Note: the PDK is modified. The flow below ran on IHP SG13G2 with a modified .lib file, in which the cells' delays, pin capacitances and power were randomly rescaled. The results are therefore not those of the original IHP SG13G2. The other PDK files (.lef, .gds, wire RC) are unchanged.

<file path="config.mk">
export PLATFORM = ihp-sg13g2
export DESIGN_NAME = fru_filter_config_loader
export DESIGN_NICKNAME = d
export VERILOG_FILES = /design/src/rtl/fru_pkg.sv /design/src/rtl/fru_filter_config_loader.sv
export SDC_FILE = /design/constraint.sdc
export NUM_CORES = 1
export LEC_CHECK = 0
export CAP_MARGIN = 20
export CORE_UTILIZATION = 50
export DETAILED_ROUTE_END_ITERATION = 16
export DONT_BUFFER_PORTS = 1
export GPL_ROUTABILITY_DRIVEN = 0
export LIB_FILES = /design/modified/sg13g2_stdcell_typ_1p20V_25C.lib
export PLACE_DENSITY = 0.8
export SYNTH_ARGS = -nofsm -noshare
export SYNTH_HDL_FRONTEND = slang
export SYNTH_SLANG_ARGS = --single-unit
</file>
<file path="constraint.sdc">
create_clock -name Clk -period 1.79 [get_ports Clk]
set_clock_uncertainty 0.2 [all_clocks]
set_input_delay 0.179 -clock Clk [delete_from_list [all_inputs] [get_ports Clk]]
set_output_delay 0.179 -clock Clk [all_outputs]
set_load 0.01 [all_outputs]
</file>
<file path="src/rtl/fru_pkg.sv">
// Shared types and helpers for the filter configuration loader.
package fru_pkg;

    typedef enum logic [1:0] {
        ST_IDLE   = 2'd0,
        ST_SHIFT  = 2'd1,
        ST_COMMIT = 2'd2
    } loader_state_t;

    // Data bits for RegConst and BypassEn, plus one even-parity bit.
    function automatic int frame_len(input int filter_size);
        return 2 * filter_size + 1;
    endfunction

endpackage

</file>
<file path="src/rtl/fru_filter_config_loader.sv">
// Serial loader for the filter BypassEn/RegConst vectors. Frames are shifted into
// shadow registers and committed atomically only when even parity checks out.
module fru_filter_config_loader
    import fru_pkg::*;
#(
    parameter int FILTER_SIZE = 10
) (
    input  logic                   Clk,
    input  logic                   Rst,
    input  logic                   CfgStart,
    input  logic                   CfgValid,
    input  logic                   CfgData,
    output logic                   CfgReady,
    input  logic                   ClearBypass,
    output logic [FILTER_SIZE-1:0] BypassEn,
    output logic [FILTER_SIZE-1:0] RegConst,
    output logic                   CfgDone,
    output logic                   CfgError
);

    localparam int FRAME_LEN = frame_len(FILTER_SIZE);
    localparam int CNT_W     = $clog2(FRAME_LEN);
    localparam logic [CNT_W-1:0] LAST_IDX = CNT_W'(FRAME_LEN - 1);

    loader_state_t          state_reg;
    logic [CNT_W-1:0]       cnt_reg;
    logic [FILTER_SIZE-1:0] shadow_const_reg;
    logic [FILTER_SIZE-1:0] shadow_bypass_reg;
    logic                   parity_reg;
    logic                   ready_reg;
    logic                   done_reg;
    logic                   error_reg;
    logic [FILTER_SIZE-1:0] const_reg;
    logic [FILTER_SIZE-1:0] bypass_reg;

    // A start pulse takes priority over a data bit arriving in the same cycle.
    logic                   accept;
    logic [FILTER_SIZE-1:0] const_wr;
    logic [FILTER_SIZE-1:0] bypass_wr;

    assign accept = ready_reg & CfgValid & ~CfgStart;

    generate
        for (genvar gi = 0; gi < FILTER_SIZE; gi++) begin : g_decode
            assign const_wr[gi]  = accept && (cnt_reg == CNT_W'(gi));
            assign bypass_wr[gi] = accept && (cnt_reg == CNT_W'(gi + FILTER_SIZE));
        end
    endgenerate

    always_ff @(posedge Clk) begin
        if (Rst) begin
            state_reg         <= ST_IDLE;
            cnt_reg           <= '0;
            shadow_const_reg  <= '0;
            shadow_bypass_reg <= '0;
            parity_reg        <= 1'b0;
            ready_reg         <= 1'b0;
            done_reg          <= 1'b0;
            error_reg         <= 1'b0;
            const_reg         <= '0;
            bypass_reg        <= '0;
        end else begin
            done_reg  <= 1'b0;
            error_reg <= 1'b0;

            case (state_reg)
                ST_IDLE: begin
                    if (CfgStart) begin
                        state_reg         <= ST_SHIFT;
                        ready_reg         <= 1'b1;
                        cnt_reg           <= '0;
                        shadow_const_reg  <= '0;
                        shadow_bypass_reg <= '0;
                        parity_reg        <= 1'b0;
                    end
                end

                ST_SHIFT: begin
                    if (CfgStart) begin
                        cnt_reg           <= '0;
                        shadow_const_reg  <= '0;
                        shadow_bypass_reg <= '0;
                        parity_reg        <= 1'b0;
                    end else if (accept) begin
                        parity_reg <= parity_reg ^ CfgData;
                        for (int i = 0; i < FILTER_SIZE; i++) begin
                            if (const_wr[i])  shadow_const_reg[i]  <= CfgData;
                            if (bypass_wr[i]) shadow_bypass_reg[i] <= CfgData;
                        end
                        // The counter parks on the parity index; it never wraps.
                        if (cnt_reg == LAST_IDX) begin
                            state_reg <= ST_COMMIT;
                            ready_reg <= 1'b0;
                        end else begin
                            cnt_reg <= cnt_reg + 1'b1;
                        end
                    end
                end

                ST_COMMIT: begin
                    state_reg <= ST_IDLE;
                    if (!parity_reg) begin
                        const_reg  <= shadow_const_reg;
                        bypass_reg <= shadow_bypass_reg;
                        done_reg   <= 1'b1;
                    end else begin
                        error_reg  <= 1'b1;
                    end
                end

                default: begin
                    state_reg <= ST_IDLE;
                    ready_reg <= 1'b0;
                end
            endcase

            // Emergency clear overrides any commit landing on the same edge.
            if (ClearBypass) begin
                bypass_reg <= '0;
            end
        end
    end

    assign CfgReady = ready_reg;
    assign BypassEn = bypass_reg;
    assign RegConst = const_reg;
    assign CfgDone  = done_reg;
    assign CfgError = error_reg;

endmodule

</file>
<file path="ihp-sg13g2_excerpts/config.mk">
# Some lines of ihp-sg13g2/config.mk
# A value set with ?= is a default, which the design's own settings replace.
export DONT_USE_CELLS += \
sg13g2_lgcp_1 \
sg13g2_sighold \
sg13g2_slgcp_1 \
sg13g2_dfrbp_2
export IO_PLACER_V ?= Metal2
export IO_PLACER_H ?= Metal3
export CORE_MARGIN ?= 17.5
export PLACE_DENSITY ?= 0.65
export MIN_ROUTING_LAYER    ?= Metal2
export MAX_ROUTING_LAYER    ?= Metal5
</file>
<file path="ihp-sg13g2_excerpts/tech.lef">
# Some lines of ihp-sg13g2/lef/sg13g2_tech.lef
LAYER Metal2
  TYPE ROUTING ;
  DIRECTION VERTICAL ;
  PITCH 0.48 ;
  WIDTH 0.20 ;
END Metal2
LAYER Metal3
  TYPE ROUTING ;
  DIRECTION HORIZONTAL ;
  PITCH 0.42 ;
  WIDTH 0.20 ;
END Metal3
LAYER Metal4
  TYPE ROUTING ;
  DIRECTION VERTICAL ;
  PITCH 0.48 ;
  WIDTH 0.20 ;
END Metal4
LAYER Metal5
  TYPE ROUTING ;
  DIRECTION HORIZONTAL ;
  PITCH 0.42 ;
  WIDTH 0.20 ;
END Metal5
# Some lines of ihp-sg13g2/lef/sg13g2_stdcell.lef
SITE CoreSite
  CLASS CORE ;
  SIZE 0.48 BY 3.78 ;
END CoreSite
</file>
<file path="ihp-sg13g2_excerpts/setRC.tcl">
# Some lines of ihp-sg13g2/setRC.tcl
# kohm/um and pF/um, for estimates until the routed wires are extracted.
set_layer_rc -layer Metal2 -resistance 2.53519E-03 -capacitance 1.69121E-04
set_layer_rc -layer Metal3 -resistance 1.54329E-03 -capacitance 1.82832E-04
set_layer_rc -layer Metal4 -resistance 6.31424E-04 -capacitance 1.66454E-04
set_layer_rc -layer Metal5 -resistance 6.84051E-04 -capacitance 8.57431E-05
set_wire_rc -signal -resistance 2.07259E-03 -capacitance 1.73072E-04
set_wire_rc -clock -resistance 2.48603E-03 -capacitance 1.44812E-04
</file>
<file path="ihp-sg13g2_excerpts/modified/cells.lib">
/* Modified .lib (not the original IHP SG13G2 values) */
/* An excerpt, not the whole library; the values are the modified ones that the flow read. Cells:
   for some kinds of gate, the type with the most total area after synthesis (run 1). It also covers
   part of the worst setup path after layout (run 1). Delay tables are given for some arcs of that
   path, cut to the rows and columns near its slews and loads. Further tables are examples, with
   their first few index points only. Everything else is left out. */
/* /design/modified/sg13g2_stdcell_typ_1p20V_25C.lib (modified) */
library (sg13g2_stdcell_typ_1p20V_25C) {
  delay_model : table_lookup;
  capacitive_load_unit (1,pf);
  leakage_power_unit : "1pW";
  time_unit : "1ns";
  voltage_unit : "1V";
  nom_voltage : 1.2;
  power_lut_template (POWER_7x7ds1) {
    variable_1 : input_transition_time;
    variable_2 : total_output_net_capacitance;
  }
  lu_table_template (TIMING_DELAY_7x7ds1) {
    variable_1 : input_net_transition;
    variable_2 : total_output_net_capacitance;
  }
  power_lut_template (passive_POWER_7x1ds1) {
    variable_1 : input_transition_time;
  }
  cell (sg13g2_a21oi_1) {
    area : 9.072;
    cell_leakage_power : 141.951;
    pin (Y) {
      direction : "output";
      function : "!((A1*A2)+B1)";
      timing () {
        related_pin : "A1";
        timing_sense : negative_unate;
        timing_type : combinational;
        cell_rise (TIMING_DELAY_7x7ds1) {
          index_1 ("0.0186, 0.0966");
          index_2 ("0.001, 0.0234");
          values ( \
            "0.0576995, 0.219805", \
            "0.0893568, 0.259729" \
          );
        }
      }
    }
    pin (A1) {
      direction : "input";
      capacitance : 0.00268239;
    }
    pin (A2) {
      direction : "input";
      capacitance : 0.00271405;
    }
    pin (B1) {
      direction : "input";
      capacitance : 0.00256168;
    }
  }
  cell (sg13g2_and2_1) {
    area : 9.072;
    cell_leakage_power : 187.15;
    pin (X) {
      direction : "output";
      function : "(A*B)";
      timing () {
        related_pin : "B";
        timing_sense : positive_unate;
        timing_type : combinational;
        cell_rise (TIMING_DELAY_7x7ds1) {
          index_1 ("0.174, 0.3294");
          index_2 ("0.001, 0.0234");
          values ( \
            "0.173233, 0.273103", \
            "0.216102, 0.319531" \
          );
        }
      }
    }
    pin (A) {
      direction : "input";
      capacitance : 0.0022883;
    }
    pin (B) {
      direction : "input";
      capacitance : 0.00228251;
    }
  }
  cell (sg13g2_buf_1) {
    area : 7.2576;
    pin (X) {
      direction : "output";
      function : "A";
      timing () {
        related_pin : "A";
        timing_sense : positive_unate;
        timing_type : combinational;
        cell_rise (TIMING_DELAY_7x7ds1) {
          index_1 ("0.0966, 0.174, 0.3294");
          index_2 ("0.0234, 0.039, 0.0648");
          values ( \
            "0.204442, 0.264239, 0.362625", \
            "0.233967, 0.29365, 0.392202", \
            "0.277704, 0.337275, 0.435382" \
          );
        }
        cell_fall (TIMING_DELAY_7x7ds1) {
          index_1 ("0.0186, 0.0966, 0.174");
          index_2 ("0.0234, 0.039, 0.0648");
          values ( \
            "0.147811, 0.1956, 0.27423", \
            "0.194726, 0.242606, 0.321299", \
            "0.223946, 0.271975, 0.350878" \
          );
        }
      }
    }
    pin (A) {
      direction : "input";
      capacitance : 0.00230866;
    }
  }
  cell (sg13g2_buf_8) {
    area : 23.5872;
    cell_leakage_power : 997.474;
    pin (X) {
      direction : "output";
      function : "A";
    }
    pin (A) {
      direction : "input";
      capacitance : 0.0087371;
    }
  }
  cell (sg13g2_dfrbpq_1) {
    area : 48.9888;
    cell_leakage_power : 740.248;
    pin (Q) {
      direction : "output";
      function : "IQ";
      timing () {
        related_pin : "CLK";
        timing_sense : non_unate;
        timing_type : rising_edge;
        cell_rise (TIMING_DELAY_7x7ds1) {
          index_1 ("0.0186, 0.0966");
          index_2 ("0.001, 0.0234, 0.039");
          values ( \
            "0.203206, 0.288023, 0.344334", \
            "0.252048, 0.337613, 0.394074" \
          );
        }
      }
    }
    pin (CLK) {
      direction : "input";
      capacitance : 0.00224344;
      internal_power () {
        rise_power (passive_POWER_7x1ds1) {
          index_1 ("0.0186, 0.0966");
          values ( \
            "0.0117096, 0.0113001" \
          );
        }
      }
    }
    pin (D) {
      direction : "input";
      capacitance : 0.00114989;
    }
    pin (RESET_B) {
      direction : "input";
      capacitance : 0.00412019;
    }
    ff (IQ,IQN) {
      clear : "RESET_B'";
      clocked_on : "CLK";
      next_state : "D";
    }
  }
  cell (sg13g2_dlygate4sd3_1) {
    area : 16.3296;
    pin (X) {
      direction : "output";
      function : "A";
      timing () {
        related_pin : "A";
        timing_sense : positive_unate;
        timing_type : combinational;
        cell_fall (TIMING_DELAY_7x7ds1) {
          index_1 ("0.0186, 0.0966");
          index_2 ("0.001, 0.0234");
          values ( \
            "0.491734, 0.598761", \
            "0.550843, 0.657837" \
          );
        }
      }
    }
    pin (A) {
      direction : "input";
      capacitance : 0.00153179;
    }
  }
  cell (sg13g2_inv_1) {
    area : 5.4432;
    cell_leakage_power : 135.457;
    pin (Y) {
      direction : "output";
      function : "!(A)";
      timing () {
        related_pin : "A";
        timing_sense : negative_unate;
        timing_type : combinational;
        cell_rise (TIMING_DELAY_7x7ds1) {
          index_1 ("0.0186, 0.0966");
          index_2 ("0.001, 0.0234, 0.039");
          values ( \
            "0.0191252, 0.0789541, 0.119167", \
            "0.0370451, 0.118462, 0.160278" \
          );
        }
      }
    }
    pin (A) {
      direction : "input";
      capacitance : 0.00232263;
    }
  }
  cell (sg13g2_mux2_1) {
    area : 18.144;
    cell_leakage_power : 369.509;
    pin (X) {
      direction : "output";
      function : "(!S*A0)+(S*A1)";
      timing () {
        related_pin : "A1";
        timing_sense : positive_unate;
        timing_type : combinational;
        cell_rise (TIMING_DELAY_7x7ds1) {
          index_1 ("0.0186, 0.0966");
          index_2 ("0.001, 0.0234, 0.039");
          values ( \
            "0.0599215, 0.119217, 0.154565", \
            "0.0865728, 0.147194, 0.182668" \
          );
        }
      }
      internal_power () {
        related_pin : "S";
        rise_power (POWER_7x7ds1) {
          index_1 ("0.0186, 0.0966");
          index_2 ("0.001, 0.0234");
          values ( \
            "0.00744295, 0.00775504", \
            "0.00736805, 0.00766432" \
          );
        }
      }
    }
    pin (A0) {
      direction : "input";
      capacitance : 0.00230786;
    }
    pin (A1) {
      direction : "input";
      capacitance : 0.00239423;
    }
    pin (S) {
      direction : "input";
      capacitance : 0.00419176;
    }
  }
  cell (sg13g2_nand2_1) {
    area : 7.2576;
    cell_leakage_power : 121.868;
    pin (Y) {
      direction : "output";
      function : "!(A*B)";
      timing () {
        related_pin : "A";
        timing_sense : negative_unate;
        timing_type : combinational;
        cell_rise (TIMING_DELAY_7x7ds1) {
          index_1 ("0.0186, 0.0966");
          index_2 ("0.001, 0.0234");
          values ( \
            "0.0231724, 0.0885975", \
            "0.0445797, 0.132103" \
          );
        }
      }
      internal_power () {
        related_pin : "B";
        rise_power (POWER_7x7ds1) {
          index_1 ("0.0186, 0.0966");
          index_2 ("0.001, 0.0234, 0.039");
          values ( \
            "0.00172634, 0.00185691, 0.00183506", \
            "0.00159133, 0.00173643, 0.00174103" \
          );
        }
      }
    }
    pin (A) {
      direction : "input";
      capacitance : 0.00285707;
    }
    pin (B) {
      direction : "input";
      capacitance : 0.00294834;
    }
  }
  cell (sg13g2_nor2_1) {
    area : 7.2576;
    cell_leakage_power : 165.018;
    pin (Y) {
      direction : "output";
      function : "!(A+B)";
      timing () {
        related_pin : "A";
        timing_sense : negative_unate;
        timing_type : combinational;
        cell_rise (TIMING_DELAY_7x7ds1) {
          index_1 ("0.174, 0.3294");
          index_2 ("0.001, 0.0234");
          values ( \
            "0.0682672, 0.201141", \
            "0.0819582, 0.242699" \
          );
        }
      }
    }
    pin (A) {
      direction : "input";
      capacitance : 0.00349678;
    }
    pin (B) {
      direction : "input";
      capacitance : 0.00335692;
    }
  }
  cell (sg13g2_o21ai_1) {
    area : 9.072;
    cell_leakage_power : 253.28;
    pin (Y) {
      direction : "output";
      function : "!((A1+A2)*B1)";
      timing () {
        related_pin : "A1";
        timing_sense : negative_unate;
        timing_type : combinational;
        cell_rise (TIMING_DELAY_7x7ds1) {
          index_1 ("0.0186, 0.0966");
          index_2 ("0.001, 0.0234");
          values ( \
            "0.0661731, 0.221391", \
            "0.0943948, 0.253472" \
          );
        }
      }
    }
    pin (A1) {
      direction : "input";
      capacitance : 0.00296696;
    }
    pin (A2) {
      direction : "input";
      capacitance : 0.00293973;
    }
    pin (B1) {
      direction : "input";
      capacitance : 0.00282447;
    }
  }
  cell (sg13g2_or3_1) {
    area : 12.7008;
    cell_leakage_power : 246.284;
    pin (X) {
      direction : "output";
      function : "(A+B+C)";
      timing () {
        related_pin : "A";
        timing_sense : positive_unate;
        timing_type : combinational;
        cell_rise (TIMING_DELAY_7x7ds1) {
          index_1 ("0.0186, 0.0966, 0.174");
          index_2 ("0.001, 0.0234, 0.039");
          values ( \
            "0.0832778, 0.170534, 0.22692", \
            "0.13602, 0.223785, 0.28012", \
            "0.171878, 0.261052, 0.317337" \
          );
        }
      }
    }
    pin (A) {
      direction : "input";
      capacitance : 0.00272394;
    }
    pin (B) {
      direction : "input";
      capacitance : 0.00265401;
    }
    pin (C) {
      direction : "input";
      capacitance : 0.00252323;
    }
  }
  cell (sg13g2_tiehi) {
    area : 7.2576;
    cell_leakage_power : 133.552;
    pin (L_HI) {
      direction : "output";
      function : "1";
    }
  }
  cell (sg13g2_xnor2_1) {
    area : 14.5152;
    cell_leakage_power : 321.366;
    pin (Y) {
      direction : "output";
      function : "!(A^B)";
      timing () {
        related_pin : "A";
        timing_sense : non_unate;
        timing_type : combinational;
        cell_rise (TIMING_DELAY_7x7ds1) {
          index_1 ("0.0186, 0.0966");
          index_2 ("0.001, 0.0234, 0.039");
          values ( \
            "0.0712589, 0.244204, 0.362015", \
            "0.107339, 0.286344, 0.404631" \
          );
        }
      }
    }
    pin (A) {
      direction : "input";
      capacitance : 0.00427256;
    }
    pin (B) {
      direction : "input";
      capacitance : 0.00386712;
    }
  }
}
</file>
Results with the modified .lib:
Yosys cells after proc, flatten, opt, wreduce, memory -nomap -nowiden

Cells that the tools add are included.

Flip-flop bits (word level): 51
Input port bits: 6
Output and inout port bits: 23
Logic and storage cells: 181

Add/subtract/negate cells: 1
Eq/ne operators: 48
Muxes and demuxes: 48
Bitwise operators: 6
Reduce and logical (&&, ||, !) cells: 50

Operators with widths:

| operator                                                         | number |
|---|---|
| 4-bit AND reduction                                              | 22 |
| 3-bit != test (second input constant)                            | 22 |
| 10-bit 2-to-1 mux                                                | 5 |
| 5-bit by 4-bit == test with 1-bit output (second input constant) | 8 |
| 10-bit case mux with 2 select lines                              | 2 |
| 1-bit 2-to-1 mux                                                 | 29 |
| 5-bit == test (second input constant)                            | 5 |
| 5-bit by 3-bit == test with 1-bit output (second input constant) | 4 |
| 1-bit logical AND                                                | 20 |
| 5-bit 2-to-1 mux                                                 | 4 |
| 5-bit by 2-bit == test with 1-bit output (second input constant) | 2 |
| 5-bit case mux with 2 select lines                               | 1 |
| 2-bit 2-to-1 mux                                                 | 4 |
| 2-bit != test (second input constant)                            | 4 |
| 5-bit by 1-bit adder with 5-bit output (second input constant)   | 1 |
| 5-bit by 1-bit == test with 1-bit output (second input constant) | 1 |
| 5-bit zero test                                                  | 1 |
| 5-bit AND reduction                                              | 1 |
| 2-bit case mux with 2 select lines                               | 1 |
| 2-bit OR reduction                                               | 2 |
| 1-bit inverter                                                   | 3 |
| 1-bit case mux with 3 select lines                               | 1 |
| 3-bit AND reduction                                              | 1 |
| 1-bit AND                                                        | 2 |
| 7 further kinds                                                  | 7 |

Depth between registers and ports, before layout

Gate-level depths: netlist (run 1).

Depth in word-level cells: 7
Depth in mapped cells: 5
Depth with buffers taken out: 4

Least setup slack after synthesis (run 1)

Ideal clock, no wire load.

Path type: flip-flop to flip-flop
Start point: register state_reg[0]
End point: register cnt_reg[4]
Setup time: 0.163 ns
Data arrival time: 0.916 ns
Required time: 1.427 ns
Path slack: 0.511 ns
Stages on the path, launching flop included: 5
Buffers on the path: 0
Clock period less this slack: 1.279 ns
Cells stage by stage: dfrbpq_1 nand3_1 a21o_2 or3_1 a21oi_2

Cells in the longest elaborated chain, start to end: 3
Elaborated cells between the ends (all ways): 8
Those cells by class: eq/ne: 4; mux: 1; reduce/logical: 3

RTL lines:

| item                                                                        | line                           | source |
|---|---|---|
| start: declaration                                                          | fru_filter_config_loader.sv:25 | `loader_state_t state_reg;` |
| start signal: assignment                                                    | fru_filter_config_loader.sv:52 | `state_reg <= ST_IDLE;` |
| start signal: assignment                                                    | fru_filter_config_loader.sv:69 | `state_reg <= ST_SHIFT;` |
| start signal: assignment                                                    | fru_filter_config_loader.sv:92 | `state_reg <= ST_COMMIT;` |
| 2-bit by 1-bit == test with 1-bit output or 2-bit zero test (tied branches) | fru_filter_config_loader.sv:66 | `case (state_reg)` |
| 3-bit != test (no source line) (tied with other cells)                      | n/a                            |  |
| 4-bit AND reduction (no source line)                                        | n/a                            |  |
| end signal: assignment                                                      | fru_filter_config_loader.sv:95 | `cnt_reg <= cnt_reg + 1'b1;` |
| end: declaration                                                            | fru_filter_config_loader.sv:26 | `logic [CNT_W-1:0] cnt_reg;` |

Parallel ways exist; a longest one is shown, timed or not.
A chain may end at the register's enable or synchronous reset.

Cells and area after synthesis (run 1), for the excerpt's cell types

Instances and area:

| cell type                     | number | area (µm²) |
|---|---|---|
| dfrbpq_1                      | 51     | 2498.4 |
| nand2_1                       | 52     | 377.4 |
| mux2_1                        | 20     | 362.9 |
| a21oi_1                       | 24     | 217.7 |
| and2_1                        | 21     | 190.5 |
| buf_8                         | 3      | 70.8 |
| nor2_1                        | 9      | 65.3 |
| o21ai_1                       | 5      | 45.4 |
| inv_1                         | 6      | 32.7 |
| or3_1                         | 2      | 25.4 |
| buf_1                         | 2      | 14.5 |
| xnor2_1                       | 1      | 14.5 |
| tiehi                         | 1      | 7.3 |
| types not in the excerpt (20) | 54     | 582.4 |
| total                         | 251    | 4505.1 |

Slew, load and delay along the final worst setup path (run 1)

With extracted wires. A load is pins plus wire; the timer also models wire resistance, so a delay can differ from the table's value at that load.

Path type: input port to flip-flop
Input arrival: 0.1790 ns

Arcs:

| cell type     | arc     | transitions  | input wire delay (ns) | input transition (ns) | load (pF) | cell delay (ns) | output arrival (ns) |
|---|---|---|---|---|---|---|---|
| dlygate4sd3_1 | A to X  | fall to fall | 0.0001                | 0.0002                | 0.0092    | 0.5167          | 0.6958 |
| buf_1         | A to X  | fall to fall | 0.0002                | 0.0748                | 0.0478    | 0.2548          | 0.9507 |
| nor2_1        | A to Y  | fall to rise | 0.0020                | 0.2090                | 0.0232    | 0.2090          | 1.1617 |
| buf_1         | A to X  | rise to rise | 0.0001                | 0.1875                | 0.0302    | 0.2638          | 1.4256 |
| and2_1        | B to X  | rise to rise | 0.0003                | 0.1776                | 0.0046    | 0.1904          | 1.6164 |
| mux2_1        | A1 to X | rise to rise | 0.0000                | 0.0501                | 0.0041    | 0.0790          | 1.6954 |

Data arrival time: 1.6955 ns
Required time: 1.7747 ns
Path slack: 0.0792 ns

Results with the modified .lib:
==> results.py, run 1 <==
metrics = {
    "outcome": {
        "status": "complete, no violations",
    },
    "drt": {
        "post_drt_wl_per_cell_um": 21.8,
        "top_layer": "Metal4",
        "initialDrtViolationCount": 92,
        "dr.pass1.iters": 4,
        "drtAntennaViolNets": 0,
        "wl_metal4_um": 243,
        "drc_errors": 0,
        "routed_via_density": 5.64,
        "wirelength_um": 7020,
        "drt-metal2-wl_um": 3680,
        "vias": 1816,
        "wl_metal3_um": 3100,
    },
    "yosys": {
        "netlist.area_leader.share": 0.555,
        "postSynthCellCount": 251,
        "ys_seq_area_frac": 0.555,
        "synth.cells.most_frequent": "52 x nand2_1, 51 x dfrbpq_1, 24 x a21oi_1, 21 x and2_1, 20 x mux2_1",
        "synth-main-ff-cell": "dfrbpq_1",
        "synth.area.top_cells": "dfrbpq_1 55%, nand2_1 8.4%, mux2_1 8.1%, a21oi_1 4.8%, and2_1 4.2%",
        "ys_seq_elements": 51,
        "yosysUniqueCellTypes": 33,
        "yosys_warnings": 1,
        "yosysTopAreaCell": "dfrbpq_1",
        "syn_area_per_cell_um2": 17.9,
        "synthMostInstantiatedCell": "nand2_1",
        "syn_area_um2": 4510,
    },
    "placement": {
        "place_ws_ns": 0.266,
        "io_buffers": 0,
        "placed_area_um2": 4800,
        "hpwl_um": 5360,
    },
    "floorplanning": {
        "tap_cells": 0,
        "die_h_um": 130,
        "ios": 29,
        "dieWidth_um": 130,
        "die-area_um2": 16900,
        "design.core.area_um2": 8580,
        "rows": 24,
        "start_util": 0.525,
    },
    "sta": {
        "drv_fanout": 0,
        "max_slew_margin": 0.890,
        "finalSetupTns_ns": 0,
        "setup_viol": 0,
        "fmax_mhz": 585,
        "hold_violations": 0,
        "period_share": 0.956,
        "slew_violations": 0,
        "layout_setup_ws_ns": 0.0792,
        "period_needed_ns": 1.71,
        "worst_pin_slew_ns": 0.275,
        "rsz0062_at_grt": "no",
    },
    "worst_setup_path": {
        "crit_family": "buffers and inverters",
        "crit_top_cell": "buf_1",
        "cp_slowest_stage_delay_ns": 0.52,
        "cp.arrival_ns": 1.70,
        "critical_path.cell_chain": "dlygate4sd3_1 -> buf_1 -> nor2_1 -> buf_1 -> and2_1 -> mux2_1",
        "crit_path_end_kind": "flop",
        "critPathBufInv": 3,
        "critPathSlowestCell": "dlygate4sd3_1",
        "critPathMaxFanout": 8,
        "crit_type": "input port to flop",
        "required_ns": 1.77,
        "cp-start-kind": "input port",
    },
    "grt": {
        "grt_pass1_wl_um": 11000,
        "grt_max_degree": 20,
        "groute.usage.overall": 0.0580,
        "overflow": 0,
        "antenna_found_initial": 0,
        "grt_pass1_vias": 1779,
    },
    "finish": {
        "finalNetCount": 325,
        "areaGrowthSynthToFinish_pct": 12.4,
        "drive_gt1_frac": 0.0652,
        "final_area_um2": 5060,
        "fin_util": 0.590,
        "antenna_cells": 0,
    },
    "run": {
        "maxCapViolations": 0,
    },
    "power": {
        "p_total_w": 0.00211,
        "worst_ir_drop_vdd_uv": 2320,
        "p_leak_nw": 502,
        "power_density_nw_per_um2": 416,
    },
    "cts": {
        "cts-root-buf": "buf_4",
        "numCtsBuffers": 9,
        "cts_buffer_depth": 2,
        "htree_levels": 3,
        "clock_sinks": 51,
        "cts_tree": "done",
        "clk_pin_slew_ns": 0.06,
        "insertion_delay_ns": 0.33,
        "cts_setup_buffers": 0,
    },
    "min_path": {
        "hp-class": "input port to flop",
    },
}
cell usage in the layout (no fill, tap or decap):
master,synthesis,routed
a21o_1,1,1
a21o_2,1,1
a21oi_1,24,24
a21oi_2,2,2
a22oi_1,1,1
and2_1,21,21
and2_2,1,1
buf_1,2,12
buf_2,6,1
buf_4,0,9
dfrbpq_1,51,51
dlygate4sd3_1,0,5
inv_1,6,11
mux2_1,20,20
nand2_1,52,52
nand2b_1,5,5
nand2b_2,1,1
nand3_1,6,6
nand3b_1,1,1
nand4_1,9,9
nor2_1,9,9
nor2_2,1,1
nor2b_1,4,4
nor2b_2,1,1
nor3_1,6,6
nor3_2,1,1
nor4_1,2,2
nor4_2,2,2
o21ai_1,5,5
or2_1,2,2
or2_2,1,1
or3_1,2,2
tiehi,1,51
xnor2_1,1,1
layer usage:
| layer | global-route usage | vias up |
|---|---|---|
| Metal5 | 0 | - |
| Metal4 | 0 | 0 |
| Metal3 | 0.0873 | 48 |
| Metal2 | 0.153 | 794 |
| Metal1 | - | 974 |
through the flow:
step / hold WS (ns) / instances
global placement: 0.0565 / 300
floorplan: 0.110 / 301
CTS: 0.0198 / 319
detailed placement: 0.0601 / 300
global route: 0.0311 / 322
finish: 0.0397 / 322
cell type report:
type,instances,area [um2]
Multi-Input combinational cell,182,1830
Clock inverter,5,27.2
Timing Repair Buffer,18,178
Clock buffer,9,131
Tie cell,51,370
Inverter,6,32.7
Fill cell,465,3510
Sequential cell,51,2500
path summary, 6_finish.rpt:
path	end	depth (start not counted)	from	slack, ns
hold / removal	cnt_reg[2]$_SDFFE_PP0P_	4	CfgValid	0.04
setup reg to reg	RegConst[8]$_SDFFE_PP0P_	5	state_reg[1]$_SDFFE_PP0P_	0.24
hold reg to reg	BypassEn[8]$_SDFFE_PP0P_	2	shadow_bypass_reg[8]$_SDFFE_PP0P_	0.18
setup / recovery	shadow_bypass_reg[4]$_SDFFE_PP0P_	6	Rst	0.08
timing repair:
| action | CTS | global route |
|---|---|---|
| hold endpoints to repair | 36 | 0 |
| gates resized for setup | 0 | 0 |
| hold buffers | 5 | 0 |
worst register-to-register path, delay by kind of cell (launching register included):
kind / cells / stage delay [ns]
simple gates: 3 / 0.44
compound gates: 1 / 0.10
flops: 1 / 0.36
buf+inv: 1 / 0.28
kinds of logic after synthesis:
group	count (synthesis)	synth area share
mux	20	0.0805
other cells	1	0.00161
simple gates	127	0.248
flops	51	0.555
xor+xnor	1	0.00322
buf+inv	17	0.0383
compound gates	34	0.0733
power breakdown:
part / switching (W) / internal, W
clock network: 0.000221 / 0.000197
registers: 0.00000485 / 0.00162
logic: 0.0000410 / 0.0000152
Note: power is estimated with default switching activity, not from simulation.
==> run 2, diff against run 1 <==
--- a/config.mk
+++ b/config.mk
@@ -6,6 +6,7 @@
 export NUM_CORES = 1
 export LEC_CHECK = 0
 export CAP_MARGIN = 20
+export CORE_MARGIN = 20
 export CORE_UTILIZATION = 50
 export DETAILED_ROUTE_END_ITERATION = 16
 export DONT_BUFFER_PORTS = 1
Results with the modified .lib:
==> run 2 against run 1 <==
Against the previous run: hold slack lost 0.016 ns; combinational power grew 2%; utilization grew 0.63 points; total power shrank 0.61%; cell area grew 1.1%; first-iteration DRC count shrank 34%; maximum frequency shrank 0.41%; clock power shrank 4%; worst setup slack lost 0.0071 ns; critical path type unchanged.
==> results.py, run 2 (synthesis gave the netlist of run 1 again) <==
metrics = {
    "outcome": {
        "status": "complete, no violations",
    },
    "power": {
        "combPwrFrac": 0.027,
        "netSwitchingPower_w": 0.000250,
        "pwr-share-clk": 0.193,
        "worst_ir_drop_vdd_uv": 3290,
        "seqPwrFrac": 0.780,
        "power.internal_w": 0.00184,
        "swShare": 0.120,
        "power_density_nw_per_um2": 409,
        "p_leak_nw": 500,
    },
    "drt": {
        "wirelength_um": 7000,
        "routed_via_density": 5.56,
        "dr.pass1.iters": 4,
        "drt-metal2-wl_um": 3780,
        "drc_errors": 0,
        "vias": 1802,
        "initialDrtViolationCount": 61,
        "wl_metal4_um": 90,
        "wl_metal3_um": 3130,
        "post_drt_wl_per_cell_um": 21.6,
        "drtAntennaViolNets": 0,
        "top_layer": "Metal4",
    },
    "sta": {
        "max_slew_margin": 0.895,
        "layout_setup_ws_ns": 0.0721,
        "period_needed_ns": 1.72,
        "fin_hold_ws_ns": 0.0234,
        "slew_violations": 0,
        "period_share": 0.960,
        "drv_fanout": 0,
        "finalSetupTns_ns": 0,
        "rsz0062_at_grt": "no",
        "fmax_mhz": 582,
        "setup_viol": 0,
        "worst_pin_slew_ns": 0.263,
        "hold_violations": 0,
    },
    "worst_setup_path": {
        "cp_slowest_stage_delay_ns": 0.49,
        "required_ns": 1.76,
        "critPathMaxFanout": 8,
        "cp-start-kind": "input port",
        "crit_type": "input port to flop",
        "crit_cells": 6,
        "crit_path_end_kind": "flop",
        "cp-startpoint": "Rst",
        "critPathBufInv": 3,
        "cp.arrival_ns": 1.69,
        "crit_family": "buffers and inverters",
        "rr_endpoint": "cnt_reg[1]$_SDFFE_PP0P_",
        "cp-endpoint": "shadow_const_reg[6]$_SDFFE_PP0P_",
        "critPathSlowestCell": "dlygate4sd3_1",
        "r2r_start": "state_reg[0]$_SDFFE_PP0P_",
        "critical_path.cell_chain": "dlygate4sd3_1 -> buf_1 -> nor2_1 -> buf_1 -> and2_1 -> mux2_1",
        "crit_top_cell": "buf_1",
        "reg2reg_depth": 5,
        "r2r_slack_ns": 0.10,
    },
    "grt": {
        "grt_max_degree": 16,
        "overflow": 0,
        "groute.usage.overall": 0.0557,
        "antenna_found_initial": 0,
        "grt_pass1_wl_um": 11400,
        "grt_pass1_vias": 1870,
    },
    "cts": {
        "numCtsBuffers": 9,
        "insertion_delay_ns": 0.32,
        "htree_levels": 3,
        "cts_buffer_depth": 2,
        "cts_setup_buffers": 0,
        "clock_sinks": 51,
        "clk_pin_slew_ns": 0.06,
        "cts_tree": "done",
        "cts-root-buf": "buf_4",
    },
    "min_path": {
        "hold_start": "CfgStart",
        "hp-class": "input port to flop",
    },
    "placement": {
        "place_ws_ns": 0.244,
        "hpwl_um": 5410,
        "io_buffers": 0,
    },
    "floorplanning": {
        "start_util": 0.525,
        "die_h_um": 135,
        "design.core.area_um2": 8580,
        "die-area_um2": 18200,
        "rows": 24,
        "tap_cells": 0,
        "dieWidth_um": 135,
        "ios": 29,
    },
    "finish": {
        "drive_gt1_frac": 0.0710,
        "antenna_cells": 0,
        "areaGrowthSynthToFinish_pct": 13.6,
        "layout_commonest_cell": "nand2_1",
        "finalNetCount": 327,
        "layout_common_cells": "52 x nand2_1, 51 x tiehi, 49 x dfrbpq_1, 24 x a21oi_1, 21 x and2_1",
        "fin_util": 0.597,
    },
    "run": {
        "maxCapViolations": 0,
    },
}
## run 2: changes by cell type in the layout (fill, tap and decap cells not counted)
| cell | previous run | this run |
|---|---|---|
| dlygate4sd3_1 | 5 | 9 |
| buf_1 | 12 | 10 |
| dfrbpq_1 | 51 | 49 |
| dfrbpq_2 | 0 | 2 |
## run 2: how the worst min path moves through the flow
stage | slack [ns] | endpoint | cells past startpoint
floorplan | 0.11 | state_reg[1]$_SDFFE_PP0P_ | 2
global route | 0.01 | shadow_bypass_reg[0]$_SDFFE_PP0P_ | 4
detailed placement | 0.06 | CfgReady$_SDFFE_PP0P_ | 1
global placement | 0.06 | CfgReady$_SDFFE_PP0P_ | 1
CTS | 0.01 | shadow_const_reg[9]$_SDFFE_PP0P_ | 4
finish | 0.02 | shadow_const_reg[8]$_SDFFE_PP0P_ | 4
## run 2: worst min-delay path, cell delays in order
cell,delay [ns]
nand2b_1,0.11
nor4_2,0.08
nand2_1,0.05
mux2_1,0.10
## run 2: area by class of cell
cell class / instances / area, um2
fillers: 454 / 3460
flip-flops and latches: 51 / 2500
multi-input cells: 182 / 1830
clock inverters: 5 / 27.2
clock buffers: 9 / 131
inverters: 6 / 32.7
tie cells: 51 / 370
repair buffers: 20 / 229
## run 2: timing repair
| action | CTS | global route |
|---|---|---|
| gates resized for setup | 0 | 2 |
| setup endpoints to repair | 0 | 2 |
| endpoints found under the hold margin | 36 | 0 |
| hold buffers | 9 | 0 |
## run 2: power groups by stage
stage          sequential, W  combinational, W  clock, W
6_report             0.00163         0.0000571  0.000404
3_3_place_gp         0.00166         0.0000378         0
2_1_floorplan        0.00166         0.0000388         0
5_1_grt              0.00163         0.0000642  0.000456
4_1_cts              0.00163         0.0000529  0.000422
3_5_place_dp         0.00166         0.0000384         0
## run 2: metrics by stage
stage | std cells | cell area, um2 | power, W
after global placement | 299 | 4800 | 0.00170
after global routing | 324 | 5120 | 0.00215
after detailed placement | 299 | 4800 | 0.00170
after CTS | 322 | 5100 | 0.00210
final | 324 | 5120 | 0.00209
after floorplan | 301 | 4870 | 0.00170
## run 2: routing by layer
| layer | global-route usage | vias up |
|---|---|---|
| Metal5 | 0 | - |
| Metal4 | 0 | 0 |
| Metal3 | 0.0905 | 16 |
| Metal2 | 0.138 | 799 |
| Metal1 | - | 987 |
==> run 3, diff against run 2 <==
--- a/config.mk
+++ b/config.mk
@@ -13,6 +13,7 @@
 export GPL_ROUTABILITY_DRIVEN = 0
 export LIB_FILES = /design/modified/sg13g2_stdcell_typ_1p20V_25C.lib
 export PLACE_DENSITY = 0.8
+export SETUP_SLACK_MARGIN = 0.2
 export SYNTH_ARGS = -nofsm -noshare
 export SYNTH_HDL_FRONTEND = slang
 export SYNTH_SLANG_ARGS = --single-unit
Results with the modified .lib:
==> run 3 against run 2 <==
Against the previous run: the run now ends with negative hold slack unresolved; sequential share of layout area is 0.40 points higher; utilization is 0.53 points lower; sequential power hardly changed; maximum frequency is 14% higher; non-clock buffer count is 5 lower; clock power hardly changed; critical path type unchanged.
==> results.py, run 3 (synthesis gave the netlist of run 1 again) <==
metrics = {
    "power": {
        "combPwrFrac": 0.024,
        "p_leak_nw": 511,
        "netSwitchingPower_w": 0.000247,
        "power.internal_w": 0.00184,
        "swShare": 0.118,
        "power_density_nw_per_um2": 411,
        "seqPwrFrac": 0.782,
        "pwr-share-clk": 0.194,
        "worst_ir_drop_vdd_uv": 3290,
    },
    "sta": {
        "period_needed_ns": 1.51,
        "finalSetupTns_ns": 0,
        "max_slew_margin": 0.904,
        "hold_violations": 30,
        "rsz0062_at_grt": "no",
        "slew_violations": 0,
        "fmax_mhz": 662,
        "setup_viol": 0,
        "period_share": 0.844,
        "worst_pin_slew_ns": 0.240,
        "drv_fanout": 0,
        "fin_hold_ws_ns": -0.287,
    },
    "drt": {
        "wl_metal3_um": 3060,
        "wl_metal4_um": 61,
        "drtAntennaViolNets": 0,
        "drt-metal2-wl_um": 3760,
        "dr.pass1.iters": 4,
        "drc_errors": 0,
        "routed_via_density": 5.61,
        "initialDrtViolationCount": 44,
        "vias": 1788,
        "post_drt_wl_per_cell_um": 21.5,
        "wirelength_um": 6870,
    },
    "floorplanning": {
        "die-area_um2": 18200,
        "ios": 29,
        "die_h_um": 135,
        "rows": 24,
        "tap_cells": 0,
        "design.core.area_um2": 8580,
        "start_util": 0.525,
        "dieWidth_um": 135,
    },
    "worst_setup_path": {
        "r2r_slack_ns": 0.29,
        "rr_endpoint": "state_reg[0]$_SDFFE_PP0P_",
        "cp.arrival_ns": 1.47,
        "crit_path_end_kind": "flop",
        "critPathMaxFanout": 2,
        "r2r_start": "state_reg[1]$_SDFFE_PP0P_",
        "critPathSlowestCell": "dlygate4sd3_1",
        "cp-startpoint": "ClearBypass",
        "reg2reg_depth": 3,
        "cp-start-kind": "input port",
        "critPathBufInv": 2,
        "crit_top_cell": "dlygate4sd3_1",
        "crit_family": "buffers and inverters",
        "crit_cells": 4,
        "cp-endpoint": "BypassEn[8]$_SDFFE_PP0P_",
        "critical_path.cell_chain": "dlygate4sd3_1 -> or2_1 -> dlygate4sd3_1 -> a21oi_1",
        "crit_type": "input port to flop",
        "cp_slowest_stage_delay_ns": 0.55,
        "required_ns": 1.75,
    },
    "finish": {
        "fin_util": 0.591,
        "drive_gt1_frac": 0.0940,
        "finalNetCount": 322,
        "layout_common_cells": "52 x nand2_1, 51 x tiehi, 50 x dfrbpq_1, 24 x a21oi_1, 21 x and2_1",
        "layout_commonest_cell": "nand2_1",
        "final_area_um2": 5070,
        "antenna_cells": 0,
        "areaGrowthSynthToFinish_pct": 12.6,
    },
    "placement": {
        "placed_area_um2": 4800,
        "hpwl_um": 5410,
        "io_buffers": 0,
    },
    "cts": {
        "cts_hold_buf": 6,
        "numCtsBuffers": 9,
        "cts_buffer_depth": 2,
        "cts-root-buf": "buf_4",
        "cts_setup_buffers": 0,
        "clock_sinks": 51,
        "clk_pin_slew_ns": 0.06,
        "insertion_delay_ns": 0.32,
        "htree_levels": 3,
        "cts_tree": "done",
    },
    "grt": {
        "groute.usage.overall": 0.0545,
        "grt_max_degree": 20,
        "grt_pass1_wl_um": 11200,
        "antenna_found_initial": 0,
        "grt_pass1_vias": 1858,
        "overflow": 0,
    },
    "outcome": {
        "status": "complete, but fails checks",
        "violations": "negative hold slack",
    },
    "min_path": {
        "hp-class": "input port to flop",
        "hold_start": "Rst",
    },
    "run": {
        "maxCapViolations": 0,
    },
}
-- run 3: through the flow --
stage | instances | setup slack (ns) | total power [W]
after floorplan | 301 | 0.511 | 0.00170
after global placement | 299 | 0.304 | 0.00170
after detailed placement | 299 | 0.244 | 0.00170
after CTS | 319 | 0.214 | 0.00210
after global routing | 319 | 0.207 | 0.00214
final | 319 | 0.280 | 0.00209
-- run 3: cell type report --
type                    instances  area, um2
fillers                       449       3510
clock inverters                 5       27.2
multi-input cells             182       1840
inverters                       6       32.7
tie cells                      51        370
flip-flops and latches         51       2500
repair buffers                 15        176
clock buffers                   9        131
-- run 3: what timing repair did --
item | 4_1_cts | 5_1_grt
endpoints found under the hold margin | 36 | 29
endpoints found under the setup margin | 0 | 35
gates resized for setup | 0 | 9
-- run 3: worst min path at each step --
stage / endpoint / slack [ns] / cells past startpoint
2_1_floorplan: state_reg[1]$_SDFFE_PP0P_ / 0.11 / 2
3_3_place_gp: CfgReady$_SDFFE_PP0P_ / 0.06 / 1
3_5_place_dp: CfgReady$_SDFFE_PP0P_ / 0.06 / 1
4_1_cts: CfgReady$_SDFFE_PP0P_ / -0.29 / 1
5_1_grt: CfgReady$_SDFFE_PP0P_ / -0.31 / 1
6_report: CfgDone$_SDFF_PP0_ / -0.29 / 1
-- run 3: routing by layer --
metal   vias up  share of wire  global-route usage
Metal2      797           0.55               0.136
Metal3       16           0.44              0.0882
Metal4        0         0.0089                   0
Metal1      975              -                   -
Metal5        -              0                   0
-- run 3: power groups by stage --
stage,Combinational (W),Sequential [W],Clock [W]
6_report,0.0000506,0.00163,0.000405
5_1_grt,0.0000572,0.00163,0.000456
4_1_cts,0.0000471,0.00163,0.000422
3_5_place_dp,0.0000384,0.00166,0
3_3_place_gp,0.0000378,0.00166,0
2_1_floorplan,0.0000388,0.00166,0
